[config.mk]
export PLATFORM = ihp-sg13g2
export DESIGN_NAME = irq_timer
export DESIGN_NICKNAME = d
export VERILOG_FILES = /design/src/rtl/definitions_pkg.sv /design/src/rtl/timer_prescaler.sv /design/src/rtl/irq_timer.sv
export SDC_FILE = /design/constraint.sdc
export NUM_CORES = 1
export LEC_CHECK = 0
export ABC_AREA = 1
export BUFFER_PORTS_ARGS = -buffer_cell sg13g2_buf_2
export CORE_UTILIZATION = 51
export DETAILED_ROUTE_END_ITERATION = 8
export HOLD_SLACK_MARGIN = 0.05
export PLACE_DENSITY = 0.71
export SLEW_MARGIN = 5
export SYNTH_ARGS = -nofsm -noshare
export SYNTH_HDL_FRONTEND = slang
export SYNTH_HIERARCHICAL = 1
export SYNTH_SLANG_ARGS = --single-unit
[constraint.sdc]
create_clock -name clk -period 4 [get_ports clk]
set_input_delay 0.8 -clock clk [delete_from_list [all_inputs] [get_ports clk]]
set_output_delay 0.8 -clock clk [all_outputs]
set_load 0.01 [all_outputs]
[src/rtl/definitions_pkg.sv]
`default_nettype none
// ============================================================================
// Package     : definitions_pkg
// Description : Shared SoC definitions. Holds the synchroniser state
//               encoding and the interrupt timer state encoding and
//               register map.
// Revision    : 1.0 - TimerState and TMR_* register indices added
// ============================================================================
package definitions_pkg;

   // Synchroniser handshake states used elsewhere in the SoC.
   typedef enum logic [1:0] {
      SYN_IDLE   = 2'd0,
      SYN_ACTIVE = 2'd1,
      SYN_DONE   = 2'd2
   } SynState;

   // Interrupt timer control FSM.
   typedef enum logic [0:0] {
      IDLE    = 1'b0,
      RUNNING = 1'b1
   } TimerState;

   // Timer register indices (addr bus value).
   localparam logic [2:0] TMR_CTRL     = 3'd0;
   localparam logic [2:0] TMR_STATUS   = 3'd1;
   localparam logic [2:0] TMR_LOAD     = 3'd2;
   localparam logic [2:0] TMR_COUNT    = 3'd3;
   localparam logic [2:0] TMR_PRESCALE = 3'd4;

   // CTRL register bit positions.
   localparam int CTRL_EN_BIT     = 0;
   localparam int CTRL_IRQ_EN_BIT = 1;
   localparam int CTRL_AR_BIT     = 2;

endpackage : definitions_pkg
`default_nettype wire

[src/rtl/timer_prescaler.sv]
`default_nettype none
// ============================================================================
// Module      : timer_prescaler
// Description : Clock divider for irq_timer. Down-counter that emits a
//               single-cycle tick once every divisor+1 cycles while run is
//               high. restart reloads the counter from divisor.
// Ports       : clk      - system clock
//               reset    - asynchronous active-low reset
//               restart  - reload counter (timer start)
//               run      - count enable (timer running)
//               divisor  - division value P (period P+1)
//               tick     - one-cycle tick output
// Revision    : 1.0 - initial release
// ============================================================================
module timer_prescaler #(
   parameter int PRESCALE_WIDTH = 16
) (
   input  logic                      clk,
   input  logic                      reset,
   input  logic                      restart,
   input  logic                      run,
   input  logic [PRESCALE_WIDTH-1:0] divisor,
   output logic                      tick
);

   logic [PRESCALE_WIDTH-1:0] cnt_q, cnt_d;

   // Tick fires on the cycle the counter has run down to zero; the
   // counter is reloaded on that same edge so the period is divisor+1.
   assign tick = run & ~restart & (cnt_q == '0);

   always_comb begin
      cnt_d = cnt_q;
      if (restart) begin
         cnt_d = divisor;
      end else if (run) begin
         cnt_d = (cnt_q == '0) ? divisor : cnt_q - PRESCALE_WIDTH'(1);
      end
   end

   always_ff @(posedge clk or negedge reset) begin
      if (!reset) begin
         cnt_q <= '0;
      end else begin
         cnt_q <= cnt_d;
      end
   end

endmodule : timer_prescaler
`default_nettype wire

[src/rtl/irq_timer.sv]
`default_nettype none
// ============================================================================
// Module      : irq_timer
// Description : Programmable down-counting interrupt timer with one-shot and
//               auto-reload modes and a write-1-to-clear expiry flag.
// Macro       : TIMER_PRESCALER_EN - when defined, adds the PRESCALE register
//               and a timer_prescaler instance; otherwise the timer ticks
//               every clock while running.
// Ports       : clk     - system clock
//               reset   - asynchronous active-low reset
//               cs      - active-low chip select
//               wr      - active-low write strobe (qualified by cs)
//               addr    - register index (0 CTRL .. 4 PRESCALE)
//               wr_data - write data
//               rd_data - combinational read data, 0 when not selected
//               irq     - active-high interrupt request
// Revision    : 1.0 - initial release
// ============================================================================
module irq_timer
   import definitions_pkg::*;
#(
   parameter int COUNT_WIDTH    = 32,
   parameter int PRESCALE_WIDTH = 16
) (
   input  logic        clk,
   input  logic        reset,
   input  logic        cs,
   input  logic        wr,
   input  logic [2:0]  addr,
   input  logic [31:0] wr_data,
   output logic [31:0] rd_data,
   output logic        irq
);

   TimerState              state_q, state_d;
   logic                   en_q, en_d;
   logic                   irq_en_q, irq_en_d;
   logic                   ar_q, ar_d;
   logic                   expired_q, expired_d;
   logic [COUNT_WIDTH-1:0] load_q, load_d;
   logic [COUNT_WIDTH-1:0] count_q, count_d;

   logic        wr_en, wr_ctrl, wr_status, wr_load, wr_count;
   logic        start, tick;
   logic [31:0] prescale_rd;
   logic        unused_wr_data;

   assign wr_en     = ~cs & ~wr;
   assign wr_ctrl   = wr_en & (addr == TMR_CTRL);
   assign wr_status = wr_en & (addr == TMR_STATUS);
   assign wr_load   = wr_en & (addr == TMR_LOAD);
   assign wr_count  = wr_en & (addr == TMR_COUNT);
   assign start     = wr_ctrl & wr_data[CTRL_EN_BIT] & (state_q == IDLE);

   assign unused_wr_data = ^wr_data;

`ifdef TIMER_PRESCALER_EN
   logic [PRESCALE_WIDTH-1:0] prescale_q;

   always_ff @(posedge clk or negedge reset) begin
      if (!reset) begin
         prescale_q <= '0;
      end else if (wr_en && (addr == TMR_PRESCALE)) begin
         prescale_q <= wr_data[PRESCALE_WIDTH-1:0];
      end
   end

   timer_prescaler #(
      .PRESCALE_WIDTH (PRESCALE_WIDTH)
   ) u_prescaler (
      .clk     (clk),
      .reset   (reset),
      .restart (start),
      .run     (state_q == RUNNING),
      .divisor (prescale_q),
      .tick    (tick)
   );

   assign prescale_rd = 32'(prescale_q);
`else
   logic [PRESCALE_WIDTH-1:0] unused_prescale;

   assign unused_prescale = '0;
   assign tick            = (state_q == RUNNING);
   assign prescale_rd     = '0;
`endif

   always_comb begin
      state_d   = state_q;
      en_d      = en_q;
      irq_en_d  = irq_en_q;
      ar_d      = ar_q;
      expired_d = expired_q;
      load_d    = load_q;
      count_d   = count_q;

      if (wr_load) begin
         load_d = wr_data[COUNT_WIDTH-1:0];
      end
      // Clear first so a same-cycle expiry below overrides it.
      if (wr_status && wr_data[0]) begin
         expired_d = 1'b0;
      end

      case (state_q)
         IDLE: begin
            if (start) begin
               state_d = RUNNING;
               count_d = load_q;
            end
         end
         RUNNING: begin
            if (tick) begin
               if (count_q != '0) begin
                  count_d = count_q - COUNT_WIDTH'(1);
               end else begin
                  expired_d = 1'b1;
                  if (ar_q) begin
                     count_d = load_q;
                  end else begin
                     en_d    = 1'b0;
                     state_d = IDLE;
                  end
               end
            end
         end
         default: state_d = IDLE;
      endcase

      // A CTRL write takes precedence over a same-cycle one-shot stop.
      if (wr_ctrl) begin
         en_d     = wr_data[CTRL_EN_BIT];
         irq_en_d = wr_data[CTRL_IRQ_EN_BIT];
         ar_d     = wr_data[CTRL_AR_BIT];
         state_d  = wr_data[CTRL_EN_BIT] ? RUNNING : IDLE;
      end
      if (wr_count) begin
         count_d = wr_data[COUNT_WIDTH-1:0];
      end
   end

   always_ff @(posedge clk or negedge reset) begin
      if (!reset) begin
         state_q   <= IDLE;
         en_q      <= 1'b0;
         irq_en_q  <= 1'b0;
         ar_q      <= 1'b0;
         expired_q <= 1'b0;
         load_q    <= '0;
         count_q   <= '0;
      end else begin
         state_q   <= state_d;
         en_q      <= en_d;
         irq_en_q  <= irq_en_d;
         ar_q      <= ar_d;
         expired_q <= expired_d;
         load_q    <= load_d;
         count_q   <= count_d;
      end
   end

   assign irq = expired_q & irq_en_q;

   always_comb begin
      rd_data = '0;
      if (!cs) begin
         case (addr)
            TMR_CTRL:     rd_data = {29'b0, ar_q, irq_en_q, en_q};
            TMR_STATUS:   rd_data = {31'b0, expired_q};
            TMR_LOAD:     rd_data = 32'(load_q);
            TMR_COUNT:    rd_data = 32'(count_q);
            TMR_PRESCALE: rd_data = prescale_rd;
            default:      rd_data = '0;
         endcase
      end
   end

endmodule : irq_timer
`default_nettype wire

; Word level (Yosys, flattened, before mapping)
; Cells that the tools add are included.
[word_totals]
wordCells = 52
register_bits = 69
output_inout_bits = 33
[op_classes]
n_reduce_logical = 6
n_mux = 20
add_sub_neg = 1
n_bitwise = 11
n_eq_ne = 7
[op_table]
columns = operator, count
row1 = two-way mux 32 bit, 5
row2 = case mux 32 bit (4 select lines), 1
row3 = case mux 32 bit (2 select lines), 1
row4 = nonzero test 32 bit, 1
row5 = subtractor 32 x 1 -> 32 bit (second input constant), 1
row6 = two-way mux 1 bit, 12
row7 = bitwise AND 1 bit, 8
row8 = equality test 3 x 2 -> 1 bit (second input constant), 2
row9 = inequality test 4 x 1 -> 1 bit (second input constant), 1
row10 = equality test 3 x 1 -> 1 bit (second input constant), 1
row11 = logical NOT 3 bit, 1
row12 = inequality test 3 bit (second input constant), 1
row13 = inverter 1 bit, 3
row14 = AND reduction 3 bit, 1
row15 = inequality test 2 x 1 -> 1 bit (second input constant), 1
row16 = inequality test 2 bit (second input constant), 1
row17 = case mux 1 bit (2 select lines), 1
row18 = AND reduction 2 bit, 1
row19 = nonzero test 2 bit, 1
row20 = logical AND 1 bit, 1

; Longest topological paths before layout
; Gate-level depths: netlist of run 1.
[logic_depth]
ltp_word = 8
depth_mapped = 18

; Worst setup path before layout of run 1
; Ideal clock, no wire load.
[synth_timing]
path_type = flip-flop to flip-flop
from = reg count_q[0]
to = reg count_q[24]
path_buffers = 2
arrival_time_ns = 2.278
required_ns = 3.875
path_stages_with_launch = 17
setup_time_ns = 0.125
synth_period_minus_slack_ns = 2.403
setup_slack_ns = 1.597
path_cell_list = dfrbpq_1 > nor2_2 > nand4_1 > nor3_2 > nand4_1 > nor3_2 > nand4_1 > nor3_2 > nand4_1 > nor3_2 > nand3_1 > buf_4 > nor3_2 > nor3_2 > buf_8 > nand2_1 > nand3_1
[synth_between]
elab_chain_cells = 4
[synth_lines]
columns = element, line_no
row1 = start: declaration, irq_timer.sv:41  ; logic [COUNT_WIDTH-1:0] count_q, count_d;
row2 = start signal: assignment, irq_timer.sv:158  ; count_q <= count_d;
row3 = subtractor 32 x 1 -> 32 bit / nonzero test 32 bit (equally long branches), "irq_timer.sv:115, irq_timer.sv:114"
row4 = two-way mux 32 bit, irq_timer.sv:114  ; if (count_q != '0) begin
row5 = case mux 32 bit (2 select lines), irq_timer.sv:105  ; case (state_q)
row6 = two-way mux 32 bit, irq_timer.sv:137  ; if (wr_count) begin
; Parallel ways exist; a longest one is shown, timed or not.
; A chain may end at the register's enable or synchronous reset.

; Final worst setup path of run 1
[layout_timing]
from = reg count_q[0]
to = reg count_q[22]
; The elaborated chain is that of the path after synthesis.

==> reports/summary.md, run 1 <==
### Yosys
* Synth Register Bits: 69
* share of the yosys chip area belonging to registers: 42.1%
* most frequently used cell type in the post-synthesis netlist: sg13g2_nand2_1
* Mapped Area: 0.00803 mm^2
* prevailing post-synth register cell: sg13g2_dfrbpq_1
* syn avg cell area: 14.2 um^2
* Cell variety after synth: 26
* post-synthesis instance total: 565
* Area contributors post-synth: sg13g2_dfrbpq_1, sg13g2_nand2_1, sg13g2_nand3_1, sg13g2_nor2_1, sg13g2_mux2_1
* total number of yosys warnings: 3
* fraction of post-synthesis cell area in the top cell type by area: 42.1%
* synthesized netlist net count: 604
* cell type contributing the most total cell area after synthesis: sg13g2_dfrbpq_1
* top cells by count, synth: sg13g2_nand2_1, sg13g2_nand3_1, sg13g2_dfrbpq_1

### STA
* pins over their fanout limit: 1
* slew of the pin with the lowest slew margin: 354 ps
* maximum clock skew at final layout: 5.88 ps
* number of hold violations in the final report: 0
* final setup violating endpoints: 0
* final-report max-slew violation count: 0
* Peak Freq: 0.302 GHz
* setup tns final: 0 ps
* Rel. slew slack: 85.9%
* unrepaired setup endpoints after global routing: false
* post-layout minimum cycle time: 3320 ps
* final critical-path share of the clock period: 82.9%

### Setup path
* Critical Path RT: 4220 ps
* type of origin of the critical path: register
* kind of critical path: register to register
* type of destination of the critical path: register
* Crit Path Max Fanout: 8
* signal arrival time at the worst endpoint: 3530 ps

### Clock tree
* clock slew at the register clock pins of the worst setup and hold paths: 30 ps
* clk buf depth: 2
* TritonCTS buffer count: 17
* latest clock arrival within the worst-skew pair: 340 ps
* number of hold buffers added after CTS: 0
* # H-tree levels: 4
* buffer count from post-CTS setup fixing: 0
* root buffer selected by CTS: sg13g2_buf_4
* number of gates resized after cts: 0
* clock tree from TritonCTS: done
* Num Clock Sinks: 69

### Die
* Boundary Pins: 72
* DIE WIDTH: 160 um
* floorplan row count: 32
* Tap Cells: 0
* Die Y: 160 um
* starting utilization of the core area: 53.2%
* die area: 0.0257 mm^2
* area of the core region: 0.0151 mm^2

### Route
* Metal3 wirelength from detailed routing: 7130 um
* DRT Pass-1 Iters: 4
* routed length on Metal2: 8670 um
* DRC violation count after routing: 0
* wire per inst: 23.7 um
* number of routed nets with antenna violations: 0
* total via count after detailed routing: 4057
* count of routing violations after the opening detailed-route iteration: 216
* final wirelength: 16200 um
* wire length on Metal4: 382 um
* detailed-route vias per instance: 5.94

### Global routing
* antenna violations before repair: 0
* Tot GR Track Use: 8.77%
* largest net degree at the start of global routing: 17
* global-route wire length before repair: 26300 um
* via count of the first global-routing pass: 4160
* Overflow after GRT: 0

### Finish
* ant diodes: 0
* area growth from synthesis to layout: 12.0%
* filler instances: 872
* nets@finish: 713
* share of final-layout standard cells stronger than drive strength 1: 15.4%
* number of standard cells in the final layout excluding fillers: 683

### Place
* Port Buf Inserts: 71
* number of cells in the design after placement: 655
* placed wire-length estimate: 13100 um
* placer's final routability congestion estimate: 0.488

### Pwr
* leakage dissipation: 0.419 uW
* worst voltage drop across the vdd grid: 5.14 mV
* ratio of total power to cell area: 274 mW/mm^2

### Job
* total of max-cap violations: 0

### Run status
* run status: complete, but fails checks
* violated checks: max-fanout violations

### Hold path
* path class of the lowest-slack min-delay path: register to register

sequential cells by signal, summed over array words and instances, names as in the netlist:
signal and cells:
ar_q 1, count_q 32, en_q 1, expired_q 1, irq_en_q 1, load_q 32
state_q 1
cells in the final DEF (no fill, tap or decap), drive strengths merged:
| cell type | instances |
|---|---|
| nand2b | 2 |
| nand3 | 78 |
| a221oi | 1 |
| and2 | 4 |
| inv | 52 |
| a22oi | 33 |
| buf | 144 |
| nand2 | 134 |
| mux2 | 20 |
| xnor2 | 13 |
| nand4 | 5 |
| o21ai | 35 |
| nor2b | 6 |
| nor2 | 53 |
| dfrbpq | 69 |
| xor2 | 5 |
| a21oi | 18 |
| nor3 | 11 |
power breakdown:
| group | total (uW) | switching [uW] | internal [uW] |
|---|---|---|---|
| logic | 537 | 288 | 248 |
| registers | 1410 | 170 | 1240 |
| clock network | 515 | 205 | 310 |
| total | 2470 | 664 | 1800 |
cells by family (layout without fill, tap and decap cells):
group	count (synthesis)	in the layout	synth area share [%]
mux	20	20	4.52
buf+inv	78	196	9.56
compound gates	87	87	10.6
simple gates	293	293	29.9
flops	69	69	42.1
xor+xnor	18	18	3.26
per-stage QoR:
stage | hold slack (ps) | util [%] | setup slack [ps] | cell area, um^2 | total power (uW)
2_1_floorplan | 277 | - | 1600 | 8030 | 1820
3_3_place_gp | 292 | 56.6 | 950 | 8540 | 1940
3_5_place_dp | 295 | 56.6 | 750 | 8540 | 1960
6_report | 305 | 59.6 | 685 | 8990 | 2470
4_1_cts | 305 | 59.6 | 722 | 8990 | 2480
5_1_grt | 333 | 59.6 | 240 | 8990 | 2600
final timing paths:
check | startpoint | endpoint | slack [ps] | depth (start not counted)
min reg2reg | load_q[2] | load_q[2] | 300 | 2
min | load_q[2] | load_q[2] | 300 | 2
max | count_q[0] | count_q[22] | 680 | 18
min in group asynchronous | reset | load_q[2] | 700 | 1
max reg2reg | count_q[0] | count_q[22] | 680 | 18
max in group asynchronous | reset | count_q[16] | 2360 | 5
critical path, cell delays in order, from the launching register on:
cell and delay, ps:
sg13g2_dfrbpq_1 230, sg13g2_nor2_2 110, sg13g2_nand4_1 240, sg13g2_nor3_2 190, sg13g2_nand4_1 290, sg13g2_nor3_2 190, sg13g2_nand4_1 240, sg13g2_nor3_2 210
sg13g2_nand4_1 240, sg13g2_nor3_2 140, sg13g2_nand3_1 230, sg13g2_nand2_1 200, sg13g2_buf_2 160, sg13g2_buf_2 130, sg13g2_buf_1 170, sg13g2_nand2_1 80
sg13g2_o21ai_1 50, sg13g2_nand2_1 70, sg13g2_nand3_1 40
layout make-up:
type	instances	area [um^2]	area share, %
timing repair buffer	127	1060	11.7
sequential	69	3380	37.6
clock inverter	11	59.9	0.666
clock buffer	17	392	4.36
inverter	41	225	2.50
multi-input combinational	418	3880	43.1
metal layers:
| metal | GRT usage [%] | share of wire (%) |
|---|---|---|
| Metal3 | 13.8 | 44 |
| Metal5 | 0 | 0 |
| Metal2 | 22.1 | 54 |
| Metal4 | 0.141 | 2.4 |
Power figures use the tool's default switching activity.
==> run 2: changes to the inputs <==
--- a/config.mk
+++ b/config.mk
@@ -10,7 +10,7 @@
 export CORE_UTILIZATION = 51
 export DETAILED_ROUTE_END_ITERATION = 8
 export HOLD_SLACK_MARGIN = 0.05
-export PLACE_DENSITY = 0.71
+export PLACE_DENSITY = 0.74
 export SLEW_MARGIN = 5
 export SYNTH_ARGS = -nofsm -noshare
 export SYNTH_HDL_FRONTEND = slang
==> constraint.sdc (replaced) <==
create_clock -name clk -period 2.7 [get_ports clk]
set_input_delay 0.54 -clock clk [delete_from_list [all_inputs] [get_ports clk]]
set_output_delay 0.54 -clock clk [all_outputs]
set_load 0.01 [all_outputs]
==> run 2 against run 1 <==
Effect of this change:
- the flow still finishes with violations (max-fanout violations)
- combinational power rose by 53%
- sequential share of layout area decreased by 0.80 points
- non-clock buffer count is 22 higher
- via count grew 5.5%
- fmax grew 31%
- count of clock-buffer cells in the layout is the same
- cell count grew 3.2%
- worst hold slack got worse by 0.50 ps
- wire length grew 6.3%
- clock power is 48% higher
- largest cell class unchanged
- highest routed layer unchanged
==> reports/summary.md, run 2 (synthesized netlist as in run 1, its figures left out) <==
### Route
* final wirelength: 17200 um
* DRT Pass-1 Iters: 4
* count of routing violations after the opening detailed-route iteration: 327
* wire per inst: 24.4 um
* total via count after detailed routing: 4282
* number of routed nets with antenna violations: 0
* detailed-route vias per instance: 6.07
* DRC violation count after routing: 0

### Finish
* commonest cells after routing, fill and taps aside: sg13g2_nand2_1, sg13g2_buf_2, sg13g2_nand3_1, sg13g2_dfrbpq_1, sg13g2_buf_1
* fin util: 60.9%
* share of final-layout standard cells stronger than drive strength 1: 16.3%
* number of standard cells in the final layout excluding fillers: 705
* filler instances: 854
* area used by sequential logic in the layout: 0.00338 mm^2
* leading registers by flop count: count_q x32, load_q x32
* area growth from synthesis to layout: 14.5%
* multi-input logic area: 0.00388 mm^2
* most frequent standard cell in the layout excluding fill and tap cells: sg13g2_nand2_1
* ant diodes: 0
* nets@finish: 735

### Job
* total of max-cap violations: 0

### STA
* maximum clock skew at final layout: 5.91 ps
* pins over their fanout limit: 1
* post-layout minimum cycle time: 2520 ps
* slew of the pin with the lowest slew margin: 403 ps
* Rel. slew slack: 83.9%
* final critical-path share of the clock period: 93.4%
* Peak Freq: 0.397 GHz
* number of hold violations in the final report: 0
* final-report max-slew violation count: 0
* final setup violating endpoints: 0

### Die
* die area: 0.0257 mm^2
* floorplan row count: 32
* Die Y: 160 um
* DIE WIDTH: 160 um
* area of the core region: 0.0151 mm^2
* Boundary Pins: 72
* starting utilization of the core area: 53.2%
* Tap Cells: 0

### Hold path
* path class of the lowest-slack min-delay path: register to register

### Setup path
* Critical Path RT: 2920 ps
* kind of critical path: register to register
* library cell appearing most often on the critical path: sg13g2_nand3_1
* signal arrival time at the worst endpoint: 2740 ps
* Worst path max stage delay: 220 ps
* Crit Reg-Reg Startpoint: count_q[0]
* cell type of the slowest stage on the worst timing path: sg13g2_dfrbpq_1
* endpoint of the most critical setup path: count_q[16]
* r2r endpoint: count_q[16]
* type of destination of the critical path: register
* type of origin of the critical path: register
* Buf/Inv on CP: 2
* critical-path cell list: nor2_2 > nand4_1 > nor3_2 > nand4_1 > nor3_2 > nand4_1 > nor3_2 > nand3_1 > nor2b_2 > nand3_1 > nor3_2 > nand3_1 > nand2_2 > buf_2 > buf_2 > nand3_1 > nand3_1
* Reg2Reg Setup Slack: 180 ps
* r2r worst-path depth: 17
* logic depth of the worst path, buffers included: 17
* Crit Path Max Fanout: 8
* cell class contributing the biggest share of worst-path delay: simple AND/OR/NAND/NOR gates
* first element of the critical path: count_q[0]

### Pwr
* Total Power Consumption: 3680 uW
* leakage dissipation: 0.412 uW
* ratio of total power to cell area: 401 mW/mm^2
* worst voltage drop across the vdd grid: 7.50 mV

### Place
* Port Buf Inserts: 71
* number of cells in the design after placement: 671
* placed wire-length estimate: 13600 um
* placer's final routability congestion estimate: 0.500

### Global routing
* antenna violations before repair: 0
* via count of the first global-routing pass: 4363
* Overflow after GRT: 0
* GR Metal2 Demand/Resource: 23.2%
* global-route wire length before repair: 27600 um
* fraction of Metal4 tracks used by global routing: 0%
* busiest grt layer: Metal2
* Metal3 Track Usage GR: 14.6%
* largest net degree at the start of global routing: 17
* Tot GR Track Use: 9.21%

### Run status
* run status: complete, but fails checks
* violated checks: max-fanout violations

### Clock tree
* clk buf depth: 2
* clock tree from TritonCTS: done
* number of hold buffers added after CTS: 0
* latest clock arrival within the worst-skew pair: 340 ps
* clock slew at the register clock pins of the worst setup and hold paths: 30 ps
* Num Clock Sinks: 69
* # H-tree levels: 4
* TritonCTS buffer count: 17
* root buffer selected by CTS: sg13g2_buf_4

[run 2: layer usage]
layer	vias to the layer above	routed length, um
Metal5	-	0
Metal4	0	731
Metal3	139	7700
Metal2	1927	8770
Metal1	2216	-
[run 2: worst min-delay path by stage]
stage                         start         to  depth (start not counted)
after floorplan                en_q       en_q                          2
after global routing       irq_en_q   irq_en_q                          2
after global placement    load_q[7]  load_q[7]                          2
after CTS                 load_q[7]  load_q[7]                          2
final                     load_q[7]  load_q[7]                          2
after detailed placement  load_q[7]  load_q[7]                          2
[run 2: timing repair]
item,4_1_cts,5_1_grt
gates resized for setup,0,3
setup buffers,0,6
setup endpoints to repair,0,32
[run 2: report_power, final]
part | internal (uW) | switching (uW) | total [uW]
combinational | 379 | 443 | 822
clock | 459 | 304 | 763
sequential | 1840 | 254 | 2100
total | 2680 | 1000 | 3680
[run 2: layout make-up]
type | instances | area share (%)
Multi-Input combinational cell | 418 | 42.3
Inverter | 41 | 2.45
Clock inverter | 11 | 0.652
Clock buffer | 17 | 4.27
Sequential cell | 69 | 36.8
Timing Repair Buffer | 149 | 13.6
[run 2: per-stage QoR]
| stage | instance area [um^2] | setup TNS, ps | setup WS, ps | hold slack [ps] |
|---|---|---|---|---|
| floorplan | 8030 | 0 | 297 | 277 |
| global placement | 8680 | 0 | 178 | 293 |
| detailed placement | 8690 | 0 | 76.8 | 300 |
| CTS | 9140 | 0 | 70.0 | 310 |
| global route | 9190 | -9.75 | -9.75 | 329 |
| finish | 9190 | 0 | 179 | 304 |
[run 2: worst min-delay path, stage by stage, from the launching register on]
cell and delay [ps]:
sg13g2_dfrbpq_1 180, sg13g2_inv_1 40, sg13g2_a21oi_1 50
==> run 3: changes to the inputs <==
--- a/config.mk
+++ b/config.mk
@@ -11,6 +11,7 @@
 export DETAILED_ROUTE_END_ITERATION = 8
 export HOLD_SLACK_MARGIN = 0.05
 export PLACE_DENSITY = 0.74
+export SETUP_SLACK_MARGIN = 0.4
 export SLEW_MARGIN = 5
 export SYNTH_ARGS = -nofsm -noshare
 export SYNTH_HDL_FRONTEND = slang
==> run 3 against run 2 <==
Effect of this change:
- the run ends with max-fanout violations, negative setup slack unresolved
- clock skew up 0.71 ps
- highest routed layer is now Metal5
- die area unchanged
- cell count up 16%
- clock power up 2%
- register-to-register slack worse by 190 ps
- via count up 28%
==> reports/summary.md, run 3 (synthesized netlist as in run 1, its figures left out) <==
### Finish
* leading registers by flop count: count_q x32, load_q x32
* area growth from synthesis to layout: 36.2%
* nets@finish: 851
* commonest cells after routing, fill and taps aside: sg13g2_buf_1, sg13g2_nand2_1, sg13g2_buf_2, sg13g2_nand3_1, sg13g2_dfrbpq_1
* share of final-layout standard cells stronger than drive strength 1: 25.0%
* most frequent standard cell in the layout excluding fill and tap cells: sg13g2_buf_1
* ant diodes: 0
* number of standard cells in the final layout excluding fillers: 821
* fin util: 72.4%

### Clock tree
* TritonCTS buffer count: 17
* clock tree from TritonCTS: done
* root buffer selected by CTS: sg13g2_buf_4
* latest clock arrival within the worst-skew pair: 340 ps
* # H-tree levels: 4
* Num Clock Sinks: 69
* clk buf depth: 2
* number of hold buffers added after CTS: 0
* clock slew at the register clock pins of the worst setup and hold paths: 40 ps

### Global routing
* Overflow after GRT: 0
* largest net degree at the start of global routing: 17
* via count of the first global-routing pass: 4837
* Tot GR Track Use: 10.7%
* antenna violations before repair: 0
* global-route wire length before repair: 31900 um

### STA
* number of hold violations in the final report: 0
* post-layout minimum cycle time: 2710 ps
* Rel. slew slack: 87.1%
* unrepaired setup endpoints after global routing: true
* maximum clock skew at final layout: 6.62 ps
* slew of the pin with the lowest slew margin: 324 ps
* pins over their fanout limit: 1
* final setup violating endpoints: 1
* final-report max-slew violation count: 0
* Peak Freq: 0.369 GHz
* setup slack after layout: -6.78 ps
* final critical-path share of the clock period: 100%

### Die
* die area: 0.0257 mm^2
* Tap Cells: 0
* Die Y: 160 um
* floorplan row count: 32
* starting utilization of the core area: 53.2%
* area of the core region: 0.0151 mm^2
* Boundary Pins: 72
* DIE WIDTH: 160 um

### Hold path
* launch instance of the worst min-delay path: load_q[3]
* endpoint with the worst hold slack: load_q[3]
* Hold Path Stages: 2
* path class of the lowest-slack min-delay path: register to register

### Pwr
* net switching power: 1270 uW
* worst voltage drop across the vdd grid: 6.91 mV
* leakage dissipation: 0.365 uW
* Sw Share: 29.7%
* portion of total power attributed to combinational logic: 31.8%
* share of total power in the clock network: 18.2%
* Sequential Power Share: 50.0%
* Total Power Consumption: 4260 uW
* ratio of total power to cell area: 390 mW/mm^2
* Int Power: 2990 uW

### Route
* number of routed nets with antenna violations: 0
* final wirelength: 24100 um
* DRC violation count after routing: 0
* detailed-route vias per instance: 6.66
* wire per inst: 29.4 um
* DRT Pass-1 Iters: 4
* count of routing violations after the opening detailed-route iteration: 642
* total via count after detailed routing: 5468

### Setup path
* cell type of the slowest stage on the worst timing path: sg13g2_nand4_1
* kind of critical path: register to register
* type of destination of the critical path: register
* Reg2Reg Setup Slack: -7 ps
* signal arrival time at the worst endpoint: 2910 ps
* Critical Path RT: 2900 ps
* r2r worst-path depth: 21
* r2r endpoint: count_q[1]
* Crit Path Max Fanout: 3
* Crit Reg-Reg Startpoint: count_q[0]
* Worst path max stage delay: 210 ps
* type of origin of the critical path: register
* critical-path cell list: nor2_2 > nand4_1 > nor3_2 > nand4_1 > nor3_2 > nand4_1 > buf_2 > nor3_2 > buf_2 > nand4_1 > buf_2 > nor3_2 > nand3_1 > buf_1 > nand2_2 > buf_1 > buf_1 > nand2_1 > o21ai_1 > nand2_1 > nand3_1

### Place
* Port Buf Inserts: 71
* number of cells in the design after placement: 671
* placer's final routability congestion estimate: 0.476
* worst setup slack after placement: 109 ps
* placed wire-length estimate: 13400 um

### Run status
* violated checks: max-fanout violations, negative setup slack
* run status: complete, but fails checks

### Job
* total of max-cap violations: 0

-- run 3: cell count changes in the layout (fill, tap and decap cells not counted), sizes merged --
cell	previous run	this run
buf	166	282
-- run 3: critical path: cells and delay by family (launching register included) --
family          cells  cell delay [ps]
compound gates      1               60
buf+inv             6              650
flops               1              190
simple gates       14             1660
-- run 3: cell type report --
class	count	area, um^2
clock buffer	17	392
clock inverter	11	59.9
fill	622	4170
inverter	41	227
multi-input combinational	418	4020
sequential	69	3390
timing repair buffer	265	2840
-- run 3: metal layers --
layer / vias up / global-route usage, % / wire length (um)
Metal5: - / 0 / 109
Metal4: 21 / 0.931 / 3530
Metal3: 490 / 15.9 / 9260
Metal2: 2509 / 27.4 / 11200
Metal1: 2448 / - / -
-- run 3: power by group through the flow --
stage | combinational (uW) | sequential, uW | clock, uW
4_1_cts | 991 | 2100 | 770
2_1_floorplan | 691 | 2020 | 0
6_report | 1360 | 2130 | 775
5_1_grt | 1450 | 2160 | 828
3_5_place_dp | 813 | 2120 | 0
3_3_place_gp | 796 | 2100 | 0
-- run 3: metrics by stage --
step	area [um^2]	setup TNS, ps	hold WS, ps
after floorplan	8110	0	277
after CTS	10000	0	311
after global routing	10900	-2180	329
final	10900	-6.78	312
after detailed placement	8730	0	302
after global placement	8730	0	293
-- run 3: repair_timing --
item,in CTS,in global routing
setup buffers,102,20
gates cloned,0,0
pin swaps,17,64
resized for setup,28,94
setup endpoints to repair,32,35
-- run 3: worst max path at each step --
stage | slack [ps] | depth (start not counted) | from | to
finish | -7 | 21 | count_q[0] | count_q[1]
detailed placement | 110 | 18 | count_q[1] | count_q[8]
CTS | 370 | 17 | count_q[1] | count_q[27]
global placement | 270 | 17 | count_q[1] | count_q[22]
global route | -190 | 27 | count_q[0] | count_q[14]
floorplan | 310 | 16 | count_q[0] | count_q[27]
